$ cat src/rtl/project_select_ctrl.sv
`default_nettype none
// ============================================================================
// project_select_ctrl : Wishbone-programmed one-hot project enable with a
//                       forced all-inactive gap on every change.  Rev 1.0
// ============================================================================
module project_select_ctrl #(
  parameter int          NUM_PROJECTS = 8,
  parameter logic [31:0] BASE_ADDR    = 32'h3000_0000
) (
  input  logic                    wb_clk_i,
  input  logic                    wb_rst_n_i,
  input  logic                    wbs_stb_i,
  input  logic                    wbs_cyc_i,
  input  logic                    wbs_we_i,
  input  logic [3:0]              wbs_sel_i,
  input  logic [31:0]             wbs_dat_i,
  input  logic [31:0]             wbs_adr_i,
  output logic                    wbs_ack_o,
  output logic [31:0]             wbs_dat_o,
  output logic [NUM_PROJECTS-1:0] active_o,
  output logic                    busy_o,
  output logic                    switch_irq_o
);

  typedef enum logic [1:0] {
    ST_STABLE = 2'd0,
    ST_DRAIN  = 2'd1,
    ST_APPLY  = 2'd2
  } state_e;

  localparam logic [4:0] NP = 5'(NUM_PROJECTS);

  state_e                  state_q, state_d;
  logic [7:0]              cnt_q, cnt_d;
  logic [7:0]              gap_q, gap_d;
  logic [3:0]              req_idx_q, req_idx_d;
  logic                    req_en_q, req_en_d;
  logic [3:0]              cur_idx_q, cur_idx_d;
  logic                    cur_en_q, cur_en_d;
  logic [NUM_PROJECTS-1:0] active_q, active_d;
  logic                    irq_q, irq_d;
  logic                    ack_q, ack_d;
  logic [31:0]             dat_q, dat_d;

  logic       in_win, accept, wr, rd;
  logic [1:0] off;
  logic       tgt_en, pending, busy;
  logic       unused_ok;

  assign in_win  = (wbs_adr_i[31:4] == BASE_ADDR[31:4]);
  assign accept  = wbs_stb_i & wbs_cyc_i & ~ack_q & in_win;
  assign wr      = accept & wbs_we_i;
  assign rd      = accept & ~wbs_we_i;
  assign off     = wbs_adr_i[3:2];
  assign tgt_en  = req_en_q && ({1'b0, req_idx_q} < NP);
  // When the current config is disabled its index is irrelevant.
  assign pending = (tgt_en != cur_en_q) || (tgt_en && (req_idx_q != cur_idx_q));
  assign busy    = (state_q != ST_STABLE);

  assign unused_ok = &{1'b0, wbs_sel_i[3:2], wbs_dat_i[31:9], wbs_adr_i[1:0]};

  always_comb begin
    state_d   = state_q;
    cnt_d     = cnt_q;
    gap_d     = gap_q;
    req_idx_d = req_idx_q;
    req_en_d  = req_en_q;
    cur_idx_d = cur_idx_q;
    cur_en_d  = cur_en_q;
    active_d  = active_q;
    irq_d     = 1'b0;
    ack_d     = accept;
    dat_d     = 32'd0;

    if (rd) begin
      case (off)
        2'd0:    dat_d = {23'd0, req_en_q, 4'd0, req_idx_q};
        2'd1:    dat_d = {24'd0, gap_q};
        2'd2:    dat_d = {21'd0, pending, busy, cur_en_q, 4'd0, cur_idx_q};
        default: dat_d = 32'd0;
      endcase
    end

    if (wr && off == 2'd0) begin
      if (wbs_sel_i[0]) req_idx_d = wbs_dat_i[3:0];
      if (wbs_sel_i[1]) req_en_d  = wbs_dat_i[8];
    end
    if (wr && off == 2'd1 && wbs_sel_i[0]) gap_d = wbs_dat_i[7:0];

    case (state_q)
      ST_STABLE: begin
        if (pending) begin
          state_d  = ST_DRAIN;
          cnt_d    = gap_q;
          active_d = '0;
        end
      end
      ST_DRAIN: begin
        active_d = '0;
        if (cnt_q == 8'd0) state_d = ST_APPLY;
        else               cnt_d   = cnt_q - 8'd1;
      end
      ST_APPLY: begin
        // Whatever target is in force now wins, even if it equals the old one.
        cur_en_d  = tgt_en;
        cur_idx_d = tgt_en ? req_idx_q : 4'd0;
        active_d  = tgt_en ? (NUM_PROJECTS'(1) << req_idx_q) : '0;
        irq_d     = 1'b1;
        state_d   = ST_STABLE;
      end
      default: begin
        active_d = '0;
        state_d  = ST_STABLE;
      end
    endcase
  end

  always_ff @(posedge wb_clk_i or negedge wb_rst_n_i) begin
    if (!wb_rst_n_i) begin
      state_q   <= ST_STABLE;
      cnt_q     <= 8'd0;
      gap_q     <= 8'd4;
      req_idx_q <= 4'd0;
      req_en_q  <= 1'b0;
      cur_idx_q <= 4'd0;
      cur_en_q  <= 1'b0;
      active_q  <= '0;
      irq_q     <= 1'b0;
      ack_q     <= 1'b0;
      dat_q     <= 32'd0;
    end else begin
      state_q   <= state_d;
      cnt_q     <= cnt_d;
      gap_q     <= gap_d;
      req_idx_q <= req_idx_d;
      req_en_q  <= req_en_d;
      cur_idx_q <= cur_idx_d;
      cur_en_q  <= cur_en_d;
      active_q  <= active_d;
      irq_q     <= irq_d;
      ack_q     <= ack_d;
      dat_q     <= dat_d;
    end
  end

  assign wbs_ack_o    = ack_q;
  assign wbs_dat_o    = dat_q;
  assign active_o     = active_q;
  assign busy_o       = busy;
  assign switch_irq_o = irq_q;

  a_onehot0 : assert property (@(posedge wb_clk_i) disable iff (!wb_rst_n_i)
                               $onehot0(active_q));

endmodule
`default_nettype wire
$ cat config.mk
export PLATFORM = ihp-sg13g2
export DESIGN_NAME = project_select_ctrl
export DESIGN_NICKNAME = d
export VERILOG_FILES = /design/src/rtl/project_select_ctrl.sv
export SDC_FILE = /design/constraint.sdc
export NUM_CORES = 1
export LEC_CHECK = 0
export ABC_AREA = 0
export BUFFER_PORTS_ARGS = -buffer_cell sg13g2_buf_2
export CORE_ASPECT_RATIO = 1.4
export CORE_UTILIZATION = 43
export DETAILED_ROUTE_END_ITERATION = 8
export GPL_TIMING_DRIVEN = 0
export PLACE_DENSITY = 0.86
export SLEW_MARGIN = 40
export SYNTH_ARGS = -nofsm -noshare
export SYNTH_HDL_FRONTEND = slang
export SYNTH_SLANG_ARGS = --single-unit
export TNS_END_PERCENT = 1
$ cat constraint.sdc
create_clock -name wb_clk_i -period 1.4 [get_ports wb_clk_i]
set_input_delay 0.21 -clock wb_clk_i [delete_from_list [all_inputs] [get_ports wb_clk_i]]
set_output_delay 0.21 -clock wb_clk_i [all_outputs]
set_load 0.02 [all_outputs]
==> results of run 1 <==
registers in the layout, summed over array words and instances (netlist names):
name,count
active_o,8
cur_en_q,1
cur_idx_q,3
wbs_ack_o,1
cnt_q,8
req_idx_q,4
req_en_q,1
switch_irq_o,1
gap_q,8
state_q,2
wbs_dat_o,11
kinds of logic (layout without fill, tap and decap cells):
kind of cell / after synthesis / count (layout) / share of synthesized area
buffers and inverters: 42 / 125 / 0.0688
XOR/XNOR: 3 / 3 / 0.0105
flip-flops: 48 / 48 / 0.568
multiplexers: 16 / 16 / 0.0701
AND/OR/NAND/NOR: 83 / 83 / 0.189
other: 1 / 21 / 0.00175
AO/OA/AOI/OAI: 39 / 39 / 0.0919
path summary, 6_finish.rpt:
| kind | startpoint | end | slack [ns] | cells past startpoint |
|---|---|---|---|---|
| hold / removal | wbs_adr_i[3] | wbs_dat_o[3] | 0.13 | 2 |
| setup reg to reg | cur_en_q | cnt_q[3] | 0.10 | 6 |
| setup / recovery | cur_en_q | cnt_q[3] | 0.10 | 6 |
| max in group asynchronous | wb_rst_n_i | active_o[4] | 0.57 | 4 |
| min in group asynchronous | wb_rst_n_i | gap_q[4] | 0.45 | 3 |
| hold reg to reg | active_o[7] | active_o[7] | 0.28 | 2 |
metal layers:
metal	GRT usage	vias up	wire length, um
Metal5	0	-	0
Metal4	0.00138	0	194
Metal3	0.0859	38	3060
Metal2	0.199	826	5080
Metal1	-	1005	-
per-stage QoR:
step,cell area (um^2),cells,setup slack (ns)
after floorplan,4290,252,0.108
after global placement,4880,318,-0.0659
after detailed placement,4940,326,-0.0942
after CTS,5070,335,0.0683
after global routing,5080,335,0.00224
final,5080,335,0.104
cell usage after synthesis:
cell	count	area, um^2
a21o_1	1	12.7
a21oi_1	8	72.6
a221oi_1	1	14.5
a22oi_1	10	108
and2_1	9	81.6
and4_1	2	29.0
buf_1	24	174
buf_2	1	9.07
buf_4	1	14.5
dfrbpq_1	48	2350
inv_1	16	87.1
mux2_1	16	290
nand2_1	18	131
nand2b_1	8	72.6
nand3_1	8	72.6
nand3b_1	2	25.4
nand4_1	5	54.4
nor2_1	15	109
nor2b_1	2	18.1
nor3_1	5	45.4
nor4_1	3	32.7
nor4_2	4	87.1
o21ai_1	19	172
or2_1	1	9.07
or4_1	1	14.5
tielo	1	7.26
xor2_1	3	43.5
power groups by stage:
| stage | clock network (W) | logic, W | registers [W] |
|---|---|---|---|
| floorplan | 0 | 0.0000450 | 0.00187 |
| global route | 0.000566 | 0.000130 | 0.00184 |
| CTS | 0.000525 | 0.000114 | 0.00185 |
| global placement | 0 | 0.000105 | 0.00187 |
| detailed placement | 0 | 0.000114 | 0.00187 |
| finish | 0.000511 | 0.000117 | 0.00185 |
layout make-up:
cell class / instances / area, um^2
Fill cell: 529 / 4280
Sequential cell: 48 / 2360
Multi-Input combinational cell: 141 / 1500
Timing Repair Buffer: 74 / 657
Buffer: 26 / 198
Tie cell: 21 / 152
Clock buffer: 9 / 131
Inverter: 16 / 87.1
==> metrics.txt, run 1 <==
# TYPE chip_impl_metric gauge
chip_impl_metric{name="cts_resized",unit=""} 0
chip_impl_metric{name="tritoncts.num_buffers",unit=""} 9
chip_impl_metric{name="clock.fmax",unit="MHz"} 772
chip_impl_metric{name="worst-path-buf-inv",unit=""} 1
chip_impl_info{name="start_kind",value="register"} 1
chip_impl_metric{name="total_leakage_power",unit="nW"} 291
chip_impl_metric{name="number_of_antenna_violations_at_the_first_check_in_global_routing",unit=""} 0
chip_impl_metric{name="overflow",unit=""} 0
chip_impl_metric{name="floorplan.die_area",unit="um^2"} 17800
chip_impl_metric{name="post-dp-hpwl",unit="mm"} 6.86
chip_impl_metric{name="drv_fanout",unit=""} 0
chip_impl_metric{name="syn_area",unit="um^2"} 4140
chip_impl_metric{name="wire_length_of_the_first_global_routing_pass",unit="mm"} 13.0
chip_impl_metric{name="die_height",unit="um"} 151
chip_impl_info{name="run_status",value="completed"} 1
chip_impl_metric{name="placement_rows",unit=""} 30
chip_impl_metric{name="floorplan.die.width",unit="um"} 118
chip_impl_metric{name="port_buffers",unit=""} 66
chip_impl_metric{name="layout.nets",unit=""} 410
chip_impl_metric{name="ctsHtreeMaxLevel",unit=""} 3
chip_impl_info{name="layout.cells.most_common",value="buf_2"} 1
chip_impl_info{name="grt_setup_unrepaired",value="false"} 1
chip_impl_metric{name="worstSkewPairLatency",unit="ns"} 0.23
chip_impl_info{name="worstHoldPathType",value="input pin to register"} 1
chip_impl_metric{name="cts_buffer_depth",unit=""} 2
chip_impl_metric{name="worst_ir_drop_vdd",unit="V"} 0.00340
chip_impl_metric{name="synth.yosys.warnings",unit=""} 1
chip_impl_metric{name="slew_headroom",unit=""} 0.880
chip_impl_metric{name="share_clk_of_total_power",unit=""} 0.206
chip_impl_metric{name="period_needed",unit="ns"} 1.30
chip_impl_info{name="cts_root_buffer",value="buf_4"} 1
chip_impl_metric{name="worst_path_required",unit="ns"} 1.50
chip_impl_metric{name="utilization",unit=""} 0.543
chip_impl_info{name="path_cells",value="nand3b_1, or4_1, o21ai_1, nand2b_1, inv_1, a22oi_1"} 1
chip_impl_metric{name="firstDrtPassIters",unit=""} 4
chip_impl_metric{name="fin_total_pwr",unit="W"} 0.00248
chip_impl_metric{name="n_tap_cell",unit=""} 0
chip_impl_metric{name="first_global_vias",unit=""} 1925
chip_impl_metric{name="post_route_setup_tns",unit="ns"} 0
chip_impl_metric{name="wirelength",unit="mm"} 8.33
chip_impl_metric{name="number_of_remaining_drc_errors",unit=""} 0
chip_impl_info{name="worst_setup_path_end_kind",value="register"} 1
chip_impl_metric{name="pin_count_of_the_biggest_net_entering_global_routing",unit=""} 9
chip_impl_info{name="clock_tree_from_tritoncts",value="built"} 1
chip_impl_info{name="critPathKind",value="register to register"} 1
chip_impl_metric{name="cp_slowest_stage_delay",unit="ns"} 0.28
chip_impl_metric{name="finalClockSkew",unit="ns"} 0.00426
chip_impl_metric{name="synth_seq_area_share",unit=""} 0.568
chip_impl_metric{name="areaGrowthSynthToFinish",unit="%"} 22.7
chip_impl_metric{name="antenna_cells_inserted",unit=""} 0
chip_impl_metric{name="tightestPinTransition",unit="ns"} 0.300
chip_impl_metric{name="cp.arrival",unit="ns"} 1.39
chip_impl_metric{name="cts_num_sinks",unit=""} 48
chip_impl_metric{name="final_min_period_over_clock_period",unit=""} 0.926
chip_impl_metric{name="floorplan.initialDensity",unit=""} 0.442
chip_impl_metric{name="layout-drive-gt1-share",unit=""} 0.251
chip_impl_metric{name="sequentialPowerShare",unit=""} 0.746
chip_impl_metric{name="drt.antenna.violating_nets",unit=""} 0
chip_impl_metric{name="drv_cap",unit=""} 0
chip_impl_metric{name="power_internal",unit="W"} 0.00213
chip_impl_metric{name="cts_hold_buffers",unit=""} 0
chip_impl_metric{name="crit_path_max_fanout",unit=""} 5
chip_impl_metric{name="initial_drc_count",unit=""} 122
chip_impl_metric{name="ys_ff_latch",unit=""} 48
chip_impl_metric{name="post_synth_num_cell_types",unit=""} 27
chip_impl_metric{name="routed-via-count",unit=""} 1869
chip_impl_metric{name="finalMaxSlewViolations",unit=""} 0
chip_impl_metric{name="syn_inst",unit=""} 232
chip_impl_metric{name="gp_congestion",unit=""} 0.502
chip_impl_metric{name="power.net_switching",unit="W"} 0.000344
chip_impl_info{name="cpLargestDelayFamily",value="simple AND/OR/NAND/NOR gates"} 1
chip_impl_metric{name="synth.avg_cell_area",unit="um^2"} 17.8
chip_impl_metric{name="cts.repair_timing.setup_buffer_count",unit=""} 0
chip_impl_metric{name="viasPerCell",unit=""} 5.58
chip_impl_metric{name="num_io_pins",unit=""} 116
chip_impl_metric{name="power_frac_comb",unit=""} 0.047
chip_impl_info{name="critical_path.slowest_cell",value="or4_1"} 1
chip_impl_metric{name="power.switching_fraction",unit=""} 0.139
chip_impl_metric{name="setup_viol_count_final",unit=""} 0
chip_impl_metric{name="timing.final.hold_violations",unit=""} 0
chip_impl_metric{name="fin_hold_ws",unit="ns"} 0.134
chip_impl_info{name="most-common-layout-cells",value="buf_2 (67), dfrbpq_1 (46), buf_1 (32), tielo (21), o21ai_1 (19)"} 1
chip_impl_metric{name="coreArea",unit="um^2"} 9360
chip_impl_metric{name="worst_setup_hold_path_clk_slew",unit="ns"} 0.05
chip_impl_metric{name="power-per-cell-area",unit="nW/um^2"} 487
chip_impl_metric{name="global_route.usage.total",unit=""} 0.0674
chip_impl_metric{name="routedWlPerCell",unit="um"} 24.9
Note: power is estimated with default switching activity, not from simulation.
==> inputs of run 2 (changes only) <==
--- a/config.mk
+++ b/config.mk
@@ -8,10 +8,10 @@
 export ABC_AREA = 0
 export BUFFER_PORTS_ARGS = -buffer_cell sg13g2_buf_2
 export CORE_ASPECT_RATIO = 1.4
-export CORE_UTILIZATION = 43
+export CORE_UTILIZATION = 48
 export DETAILED_ROUTE_END_ITERATION = 8
 export GPL_TIMING_DRIVEN = 0
-export PLACE_DENSITY = 0.86
+export PLACE_DENSITY = 0.91
 export SLEW_MARGIN = 40
 export SYNTH_ARGS = -nofsm -noshare
 export SYNTH_HDL_FRONTEND = slang
==> constraint.sdc (replaced) <==
create_clock -name wb_clk_i -period 1.3 [get_ports wb_clk_i]
set_input_delay 0.195 -clock wb_clk_i [delete_from_list [all_inputs] [get_ports wb_clk_i]]
set_output_delay 0.195 -clock wb_clk_i [all_outputs]
set_load 0.02 [all_outputs]
==> metrics.txt, run 2 (same netlist as run 1, synthesis figures left out) <==
# TYPE chip_impl_metric gauge
chip_impl_info{name="run_status",value="completed"} 1
chip_impl_metric{name="cp_slowest_stage_delay",unit="ns"} 0.30
chip_impl_metric{name="placement_rows",unit=""} 28
chip_impl_info{name="reg2reg_from",value="wbs_ack_o"} 1
chip_impl_metric{name="firstDrtPassIters",unit=""} 4
chip_impl_metric{name="clock.fmax",unit="MHz"} 797
chip_impl_metric{name="fin_total_pwr",unit="W"} 0.00267
chip_impl_metric{name="finalMaxSlewViolations",unit=""} 0
chip_impl_metric{name="layout.nets",unit=""} 411
chip_impl_metric{name="share_clk_of_total_power",unit=""} 0.207
chip_impl_metric{name="fillCellCount",unit=""} 405
chip_impl_metric{name="worst_setup_hold_path_clk_slew",unit="ns"} 0.04
chip_impl_metric{name="wirelength",unit="mm"} 8.91
chip_impl_metric{name="drt.antenna.violating_nets",unit=""} 0
chip_impl_metric{name="layout-drive-gt1-share",unit=""} 0.271
chip_impl_metric{name="power-per-cell-area",unit="nW/um^2"} 522
chip_impl_metric{name="power.net_switching",unit="W"} 0.000377
chip_impl_metric{name="worstSkewPairLatency",unit="ns"} 0.23
chip_impl_metric{name="largest_register_ff_count",unit=""} 11
chip_impl_metric{name="routed-via-count",unit=""} 1964
chip_impl_metric{name="antenna_cells_inserted",unit=""} 0
chip_impl_metric{name="drv_cap",unit=""} 0
chip_impl_metric{name="ctsHtreeMaxLevel",unit=""} 3
chip_impl_metric{name="sequentialPowerShare",unit=""} 0.744
chip_impl_info{name="path_cells",value="buf_2, nor4_2, nand4_1, nor4_2, and4_1, buf_2, mux2_1"} 1
chip_impl_info{name="clock_tree_from_tritoncts",value="built"} 1
chip_impl_info{name="cts_root_buffer",value="buf_4"} 1
chip_impl_metric{name="worst_ir_drop_vdd",unit="V"} 0.00319
chip_impl_metric{name="utilization",unit=""} 0.622
chip_impl_info{name="crit_start",value="wbs_adr_i[27]"} 1
chip_impl_metric{name="floorplan.die_area",unit="um^2"} 16400
chip_impl_metric{name="port_buffers",unit=""} 66
chip_impl_info{name="critPathKind",value="input pin to register"} 1
chip_impl_info{name="worstHoldPathType",value="input pin to register"} 1
chip_impl_metric{name="drv_fanout",unit=""} 0
chip_impl_metric{name="routedWlPerCell",unit="um"} 26.5
chip_impl_metric{name="number_of_antenna_violations_at_the_first_check_in_global_routing",unit=""} 0
chip_impl_metric{name="total_leakage_power",unit="nW"} 226
chip_impl_metric{name="global_route.usage.total",unit=""} 0.0768
chip_impl_metric{name="crit_path_max_fanout",unit=""} 6
chip_impl_metric{name="slew_headroom",unit=""} 0.892
chip_impl_metric{name="power_frac_comb",unit=""} 0.049
chip_impl_metric{name="setup_viol_count_final",unit=""} 0
chip_impl_metric{name="power_internal",unit="W"} 0.00230
chip_impl_metric{name="period_needed",unit="ns"} 1.26
chip_impl_metric{name="overflow",unit=""} 0
chip_impl_metric{name="floorplan.die.width",unit="um"} 113
chip_impl_metric{name="viasPerCell",unit=""} 5.85
chip_impl_metric{name="post_route_setup_tns",unit="ns"} 0
chip_impl_info{name="critical_path.slowest_cell",value="nor4_2"} 1
chip_impl_metric{name="coreArea",unit="um^2"} 8230
chip_impl_metric{name="power.switching_fraction",unit=""} 0.141
chip_impl_metric{name="post-dp-hpwl",unit="mm"} 7.23
chip_impl_metric{name="die_height",unit="um"} 145
chip_impl_info{name="layout.cells.most_common",value="buf_2"} 1
chip_impl_info{name="most-common-layout-cells",value="buf_2 (67), dfrbpq_1 (44), buf_1 (33), tielo (21), o21ai_1 (19)"} 1
chip_impl_metric{name="worst_path_required",unit="ns"} 1.42
chip_impl_metric{name="placed_cell_area",unit="um^2"} 4940
chip_impl_metric{name="first_global_vias",unit=""} 1927
chip_impl_metric{name="wire_length_of_the_first_global_routing_pass",unit="mm"} 13.4
chip_impl_metric{name="areaGrowthSynthToFinish",unit="%"} 23.7
chip_impl_metric{name="final_min_period_over_clock_period",unit=""} 0.965
chip_impl_metric{name="floorplan.initialDensity",unit=""} 0.503
chip_impl_metric{name="cts_buffer_depth",unit=""} 2
chip_impl_metric{name="final_design_area_no_fill",unit="um^2"} 5120
chip_impl_metric{name="tightestPinTransition",unit="ns"} 0.270
chip_impl_metric{name="n_tap_cell",unit=""} 0
chip_impl_info{name="start_kind",value="input pin"} 1
chip_impl_metric{name="cp.arrival",unit="ns"} 1.37
chip_impl_metric{name="initial_drc_count",unit=""} 115
chip_impl_metric{name="cts_num_sinks",unit=""} 48
chip_impl_metric{name="tritoncts.num_buffers",unit=""} 9
chip_impl_metric{name="num_io_pins",unit=""} 116
chip_impl_info{name="worst_setup_path_end_kind",value="register"} 1
chip_impl_info{name="min_from",value="wbs_adr_i[3]"} 1
chip_impl_metric{name="multi_input_comb_area",unit="um^2"} 1530
chip_impl_metric{name="finalClockSkew",unit="ns"} 0.00601
chip_impl_metric{name="pin_count_of_the_biggest_net_entering_global_routing",unit=""} 9
chip_impl_metric{name="area_used_by_sequential_logic_in_the_layout",unit="um^2"} 2360
chip_impl_metric{name="timing.final.hold_violations",unit=""} 0
chip_impl_metric{name="gp_congestion",unit=""} 0.532
chip_impl_metric{name="number_of_remaining_drc_errors",unit=""} 0
## run 2: path summary, 6_finish.rpt
path	end	cells after the start	slack, ns
min reg2reg	active_o[3]	2	0.28
max reg2reg	req_idx_q[0]	6	0.07
min in group asynchronous	wbs_dat_o[10]	2	0.29
max in group asynchronous	active_o[5]	4	0.46
min	wbs_dat_o[3]	2	0.11
max	req_idx_q[0]	7	0.04
## run 2: power by group through the flow
stage	clock, W	combinational, W	sequential [W]
2_1_floorplan	0	0.0000484	0.00202
3_3_place_gp	0	0.000112	0.00202
3_5_place_dp	0	0.000124	0.00202
4_1_cts	0.000566	0.000125	0.00199
5_1_grt	0.000621	0.000142	0.00199
6_report	0.000554	0.000130	0.00199
## run 2: final cells by class
cell class / count / area share
timing repair buffer: 75 / 0.130
clock buffer: 9 / 0.0255
multi-input combinational: 141 / 0.299
buffer: 26 / 0.0386
inverter: 16 / 0.0174
tie: 21 / 0.0298
sequential: 48 / 0.461
## run 2: per-layer routing
| metal | global-route usage | wire (um) | up-vias |
|---|---|---|---|
| Metal5 | 0 | 0 | - |
| Metal4 | 0.00751 | 622 | 0 |
| Metal3 | 0.0990 | 3150 | 77 |
| Metal2 | 0.212 | 5140 | 878 |
| Metal1 | - | - | 1009 |
## run 2: metrics by stage
stage | setup WS, ns | instances | hold slack (ns)
3_3_place_gp | -0.154 | 318 | 0.271
2_1_floorplan | 0.0225 | 252 | 0.254
3_5_place_dp | -0.232 | 326 | 0.276
4_1_cts | 0.00166 | 335 | 0.0955
6_report | 0.0450 | 336 | 0.112
5_1_grt | -0.00768 | 336 | 0.0898
## run 2: what timing repair did
action | 4_1_cts | 5_1_grt
pin swaps | 0 | 2
gates resized for setup | 1 | 9
setup buffers | 0 | 1
hold buffers | 0 | 0
hold endpoints to repair | 0 | 0
cloned | 0 | 0
setup endpoints to repair | 1 | 27
## run 2: critical path: cells and delay by family
kind                   cells  cell delay (ns)
AND/OR/NAND/NOR            4             0.84
multiplexers               1             0.17
buffers and inverters      2             0.17
==> inputs of run 3 (changes only) <==
--- a/config.mk
+++ b/config.mk
@@ -9,6 +9,7 @@
 export BUFFER_PORTS_ARGS = -buffer_cell sg13g2_buf_2
 export CORE_ASPECT_RATIO = 1.4
 export CORE_UTILIZATION = 48
+export CTS_BUF_LIST = sg13g2_buf_8 sg13g2_buf_16
 export DETAILED_ROUTE_END_ITERATION = 8
 export GPL_TIMING_DRIVEN = 0
 export PLACE_DENSITY = 0.91
==> metrics.txt, run 3 (same netlist as run 1, synthesis figures left out) <==
# TYPE chip_impl_metric gauge
chip_impl_metric{name="worst_path_required",unit="ns"} 1.36
chip_impl_info{name="run_status",value="completed"} 1
chip_impl_info{name="most-common-layout-cells",value="buf_2 (69), dfrbpq_1 (46), buf_1 (32), tielo (21), o21ai_1 (19)"} 1
chip_impl_metric{name="viasPerCell",unit=""} 5.95
chip_impl_metric{name="layout-drive-gt1-share",unit=""} 0.270
chip_impl_metric{name="grt_util_metal4",unit=""} 0.00612
chip_impl_metric{name="num_io_pins",unit=""} 116
chip_impl_metric{name="fin_hold_ws",unit="ns"} 0.176
chip_impl_metric{name="worstSkewPairLatency",unit="ns"} 0.17
chip_impl_metric{name="power.switching_fraction",unit=""} 0.140
chip_impl_metric{name="wire_length_of_the_first_global_routing_pass",unit="mm"} 13.5
chip_impl_info{name="worst_setup_path_end_kind",value="register"} 1
chip_impl_metric{name="worst_r2r_path_depth",unit=""} 6
chip_impl_metric{name="layout.nets",unit=""} 412
chip_impl_metric{name="drt.antenna.violating_nets",unit=""} 0
chip_impl_metric{name="use_metal2",unit=""} 0.214
chip_impl_metric{name="setup_viol_count_final",unit=""} 0
chip_impl_info{name="critPathKind",value="input pin to register"} 1
chip_impl_metric{name="total_leakage_power",unit="nW"} 225
chip_impl_metric{name="port_buffers",unit=""} 66
chip_impl_metric{name="power_internal",unit="W"} 0.00256
chip_impl_info{name="start_kind",value="input pin"} 1
chip_impl_metric{name="worst_ir_drop_vdd",unit="V"} 0.00550
chip_impl_metric{name="utilization",unit=""} 0.633
chip_impl_metric{name="cts_hold_buffers",unit=""} 0
chip_impl_metric{name="period_needed",unit="ns"} 1.21
chip_impl_metric{name="worstHoldPathCells",unit=""} 2
chip_impl_metric{name="globalRoutemetal3Util",unit=""} 0.101
chip_impl_metric{name="tightestPinTransition",unit="ns"} 0.234
chip_impl_metric{name="clock.fmax",unit="MHz"} 825
chip_impl_metric{name="final_min_period_over_clock_period",unit=""} 0.932
chip_impl_metric{name="floorplan.initialDensity",unit=""} 0.503
chip_impl_metric{name="fillCellCount",unit=""} 393
chip_impl_info{name="grt_setup_unrepaired",value="false"} 1
chip_impl_metric{name="tritoncts.num_buffers",unit=""} 9
chip_impl_metric{name="sequentialPowerShare",unit=""} 0.672
chip_impl_metric{name="worst_setup_hold_path_clk_slew",unit="ns"} 0.03
chip_impl_metric{name="coreArea",unit="um^2"} 8230
chip_impl_metric{name="first_global_vias",unit=""} 1948
chip_impl_info{name="cts_root_buffer",value="buf_8"} 1
chip_impl_metric{name="die_height",unit="um"} 145
chip_impl_metric{name="slew_headroom",unit=""} 0.907
chip_impl_metric{name="routed-via-count",unit=""} 2006
chip_impl_metric{name="antenna_cells_inserted",unit=""} 0
chip_impl_metric{name="global_route.usage.total",unit=""} 0.0774
chip_impl_info{name="layout.cells.most_common",value="buf_2"} 1
chip_impl_info{name="worstHoldPathType",value="input pin to register"} 1
chip_impl_metric{name="crit_path_max_fanout",unit=""} 4
chip_impl_metric{name="finalClockSkew",unit="ns"} 0.00239
chip_impl_metric{name="placement_rows",unit=""} 28
chip_impl_metric{name="post-dp-hpwl",unit="mm"} 7.23
chip_impl_metric{name="share_clk_of_total_power",unit=""} 0.284
chip_impl_metric{name="routedWlPerCell",unit="um"} 26.6
chip_impl_metric{name="cts_num_sinks",unit=""} 48
chip_impl_metric{name="floorplan.die_area",unit="um^2"} 16400
chip_impl_metric{name="cts_buffer_depth",unit=""} 2
chip_impl_metric{name="ctsHtreeMaxLevel",unit=""} 3
chip_impl_metric{name="areaGrowthSynthToFinish",unit="%"} 25.9
chip_impl_metric{name="drv_cap",unit=""} 0
chip_impl_metric{name="drv_fanout",unit=""} 0
chip_impl_metric{name="power_frac_comb",unit=""} 0.044
chip_impl_metric{name="number_of_antenna_violations_at_the_first_check_in_global_routing",unit=""} 0
chip_impl_metric{name="overflow",unit=""} 0
chip_impl_info{name="highest_utilization_routing_layer_at_the_global_route_stage",value="Metal2"} 1
chip_impl_metric{name="wirelength",unit="mm"} 8.97
chip_impl_metric{name="finalMaxSlewViolations",unit=""} 0
chip_impl_metric{name="number_of_remaining_drc_errors",unit=""} 0
chip_impl_metric{name="power-per-cell-area",unit="nW/um^2"} 571
chip_impl_metric{name="initial_drc_count",unit=""} 143
chip_impl_metric{name="firstDrtPassIters",unit=""} 4
chip_impl_metric{name="largest_register_ff_count",unit=""} 11
chip_impl_info{name="clock_tree_from_tritoncts",value="built"} 1
chip_impl_metric{name="n_tap_cell",unit=""} 0
chip_impl_metric{name="pin_count_of_the_biggest_net_entering_global_routing",unit=""} 9
chip_impl_metric{name="cp.arrival",unit="ns"} 1.27
chip_impl_metric{name="power.net_switching",unit="W"} 0.000416
chip_impl_metric{name="timing.final.hold_violations",unit=""} 0
chip_impl_metric{name="floorplan.die.width",unit="um"} 113
chip_impl_metric{name="gp_congestion",unit=""} 0.532
[run 3: metal layers]
layer | up-vias | wire length [um]
Metal1 | 1014 | -
Metal2 | 906 | 5080
Metal3 | 86 | 3200
Metal4 | 0 | 679
Metal5 | - | 0
[run 3: area by class of cell]
class	instances	area [um^2]	area share
inverter	16	88.9	0.0171
tie	21	152	0.0292
clock buffer	9	212	0.0407
sequential	48	2360	0.452
buffer	26	200	0.0383
multi-input combinational	141	1530	0.294
timing repair buffer	76	673	0.129
[run 3: worst max-delay path, cell delays in order]
cell and delay (ns):
buf_2 0.06, nor4_2 0.15, nand4_1 0.18, nor4_2 0.19, buf_2 0.15, and4_1 0.23, and2_1 0.12
[run 3: power groups by stage]
stage          Clock (W)  Sequential [W]  Combinational [W]
3_3_place_gp           0         0.00202           0.000112
2_1_floorplan          0         0.00202          0.0000484
3_5_place_dp           0         0.00202           0.000124
6_report        0.000846         0.00200           0.000130
4_1_cts         0.000863         0.00200           0.000125
5_1_grt         0.000922         0.00200           0.000141
[run 3: metrics by stage]
stage,setup TNS (ns),instance area (um^2),std cells,setup slack [ns],power (W)
floorplan,0,4290,252,0.0225,0.00207
global placement,-1.81,4880,318,-0.154,0.00213
detailed placement,-3.56,4940,326,-0.232,0.00214
CTS,0,5170,336,0.00714,0.00299
global route,0,5210,337,0.000621,0.00306
finish,0,5210,337,0.0881,0.00297
[run 3: worst paths after layout]
path | startpoint | end | slack [ns]
worst max-delay path | wbs_adr_i[27] | wbs_dat_o[4] | 0.09
worst min-delay path | wbs_adr_i[3] | wbs_dat_o[3] | 0.18
worst max register to register | wbs_ack_o | wbs_dat_o[4] | 0.09
worst min register to register | active_o[5] | active_o[5] | 0.29
max in group asynchronous | wb_rst_n_i | active_o[1] | 0.39
min in group asynchronous | wb_rst_n_i | wbs_dat_o[10] | 0.35
[run 3: repair_timing]
action,4_1_cts,5_1_grt
setup buffers,1,1
pin swaps,1,2
endpoints found under the setup margin,13,14
gates resized for setup,1,8
cloned,0,0
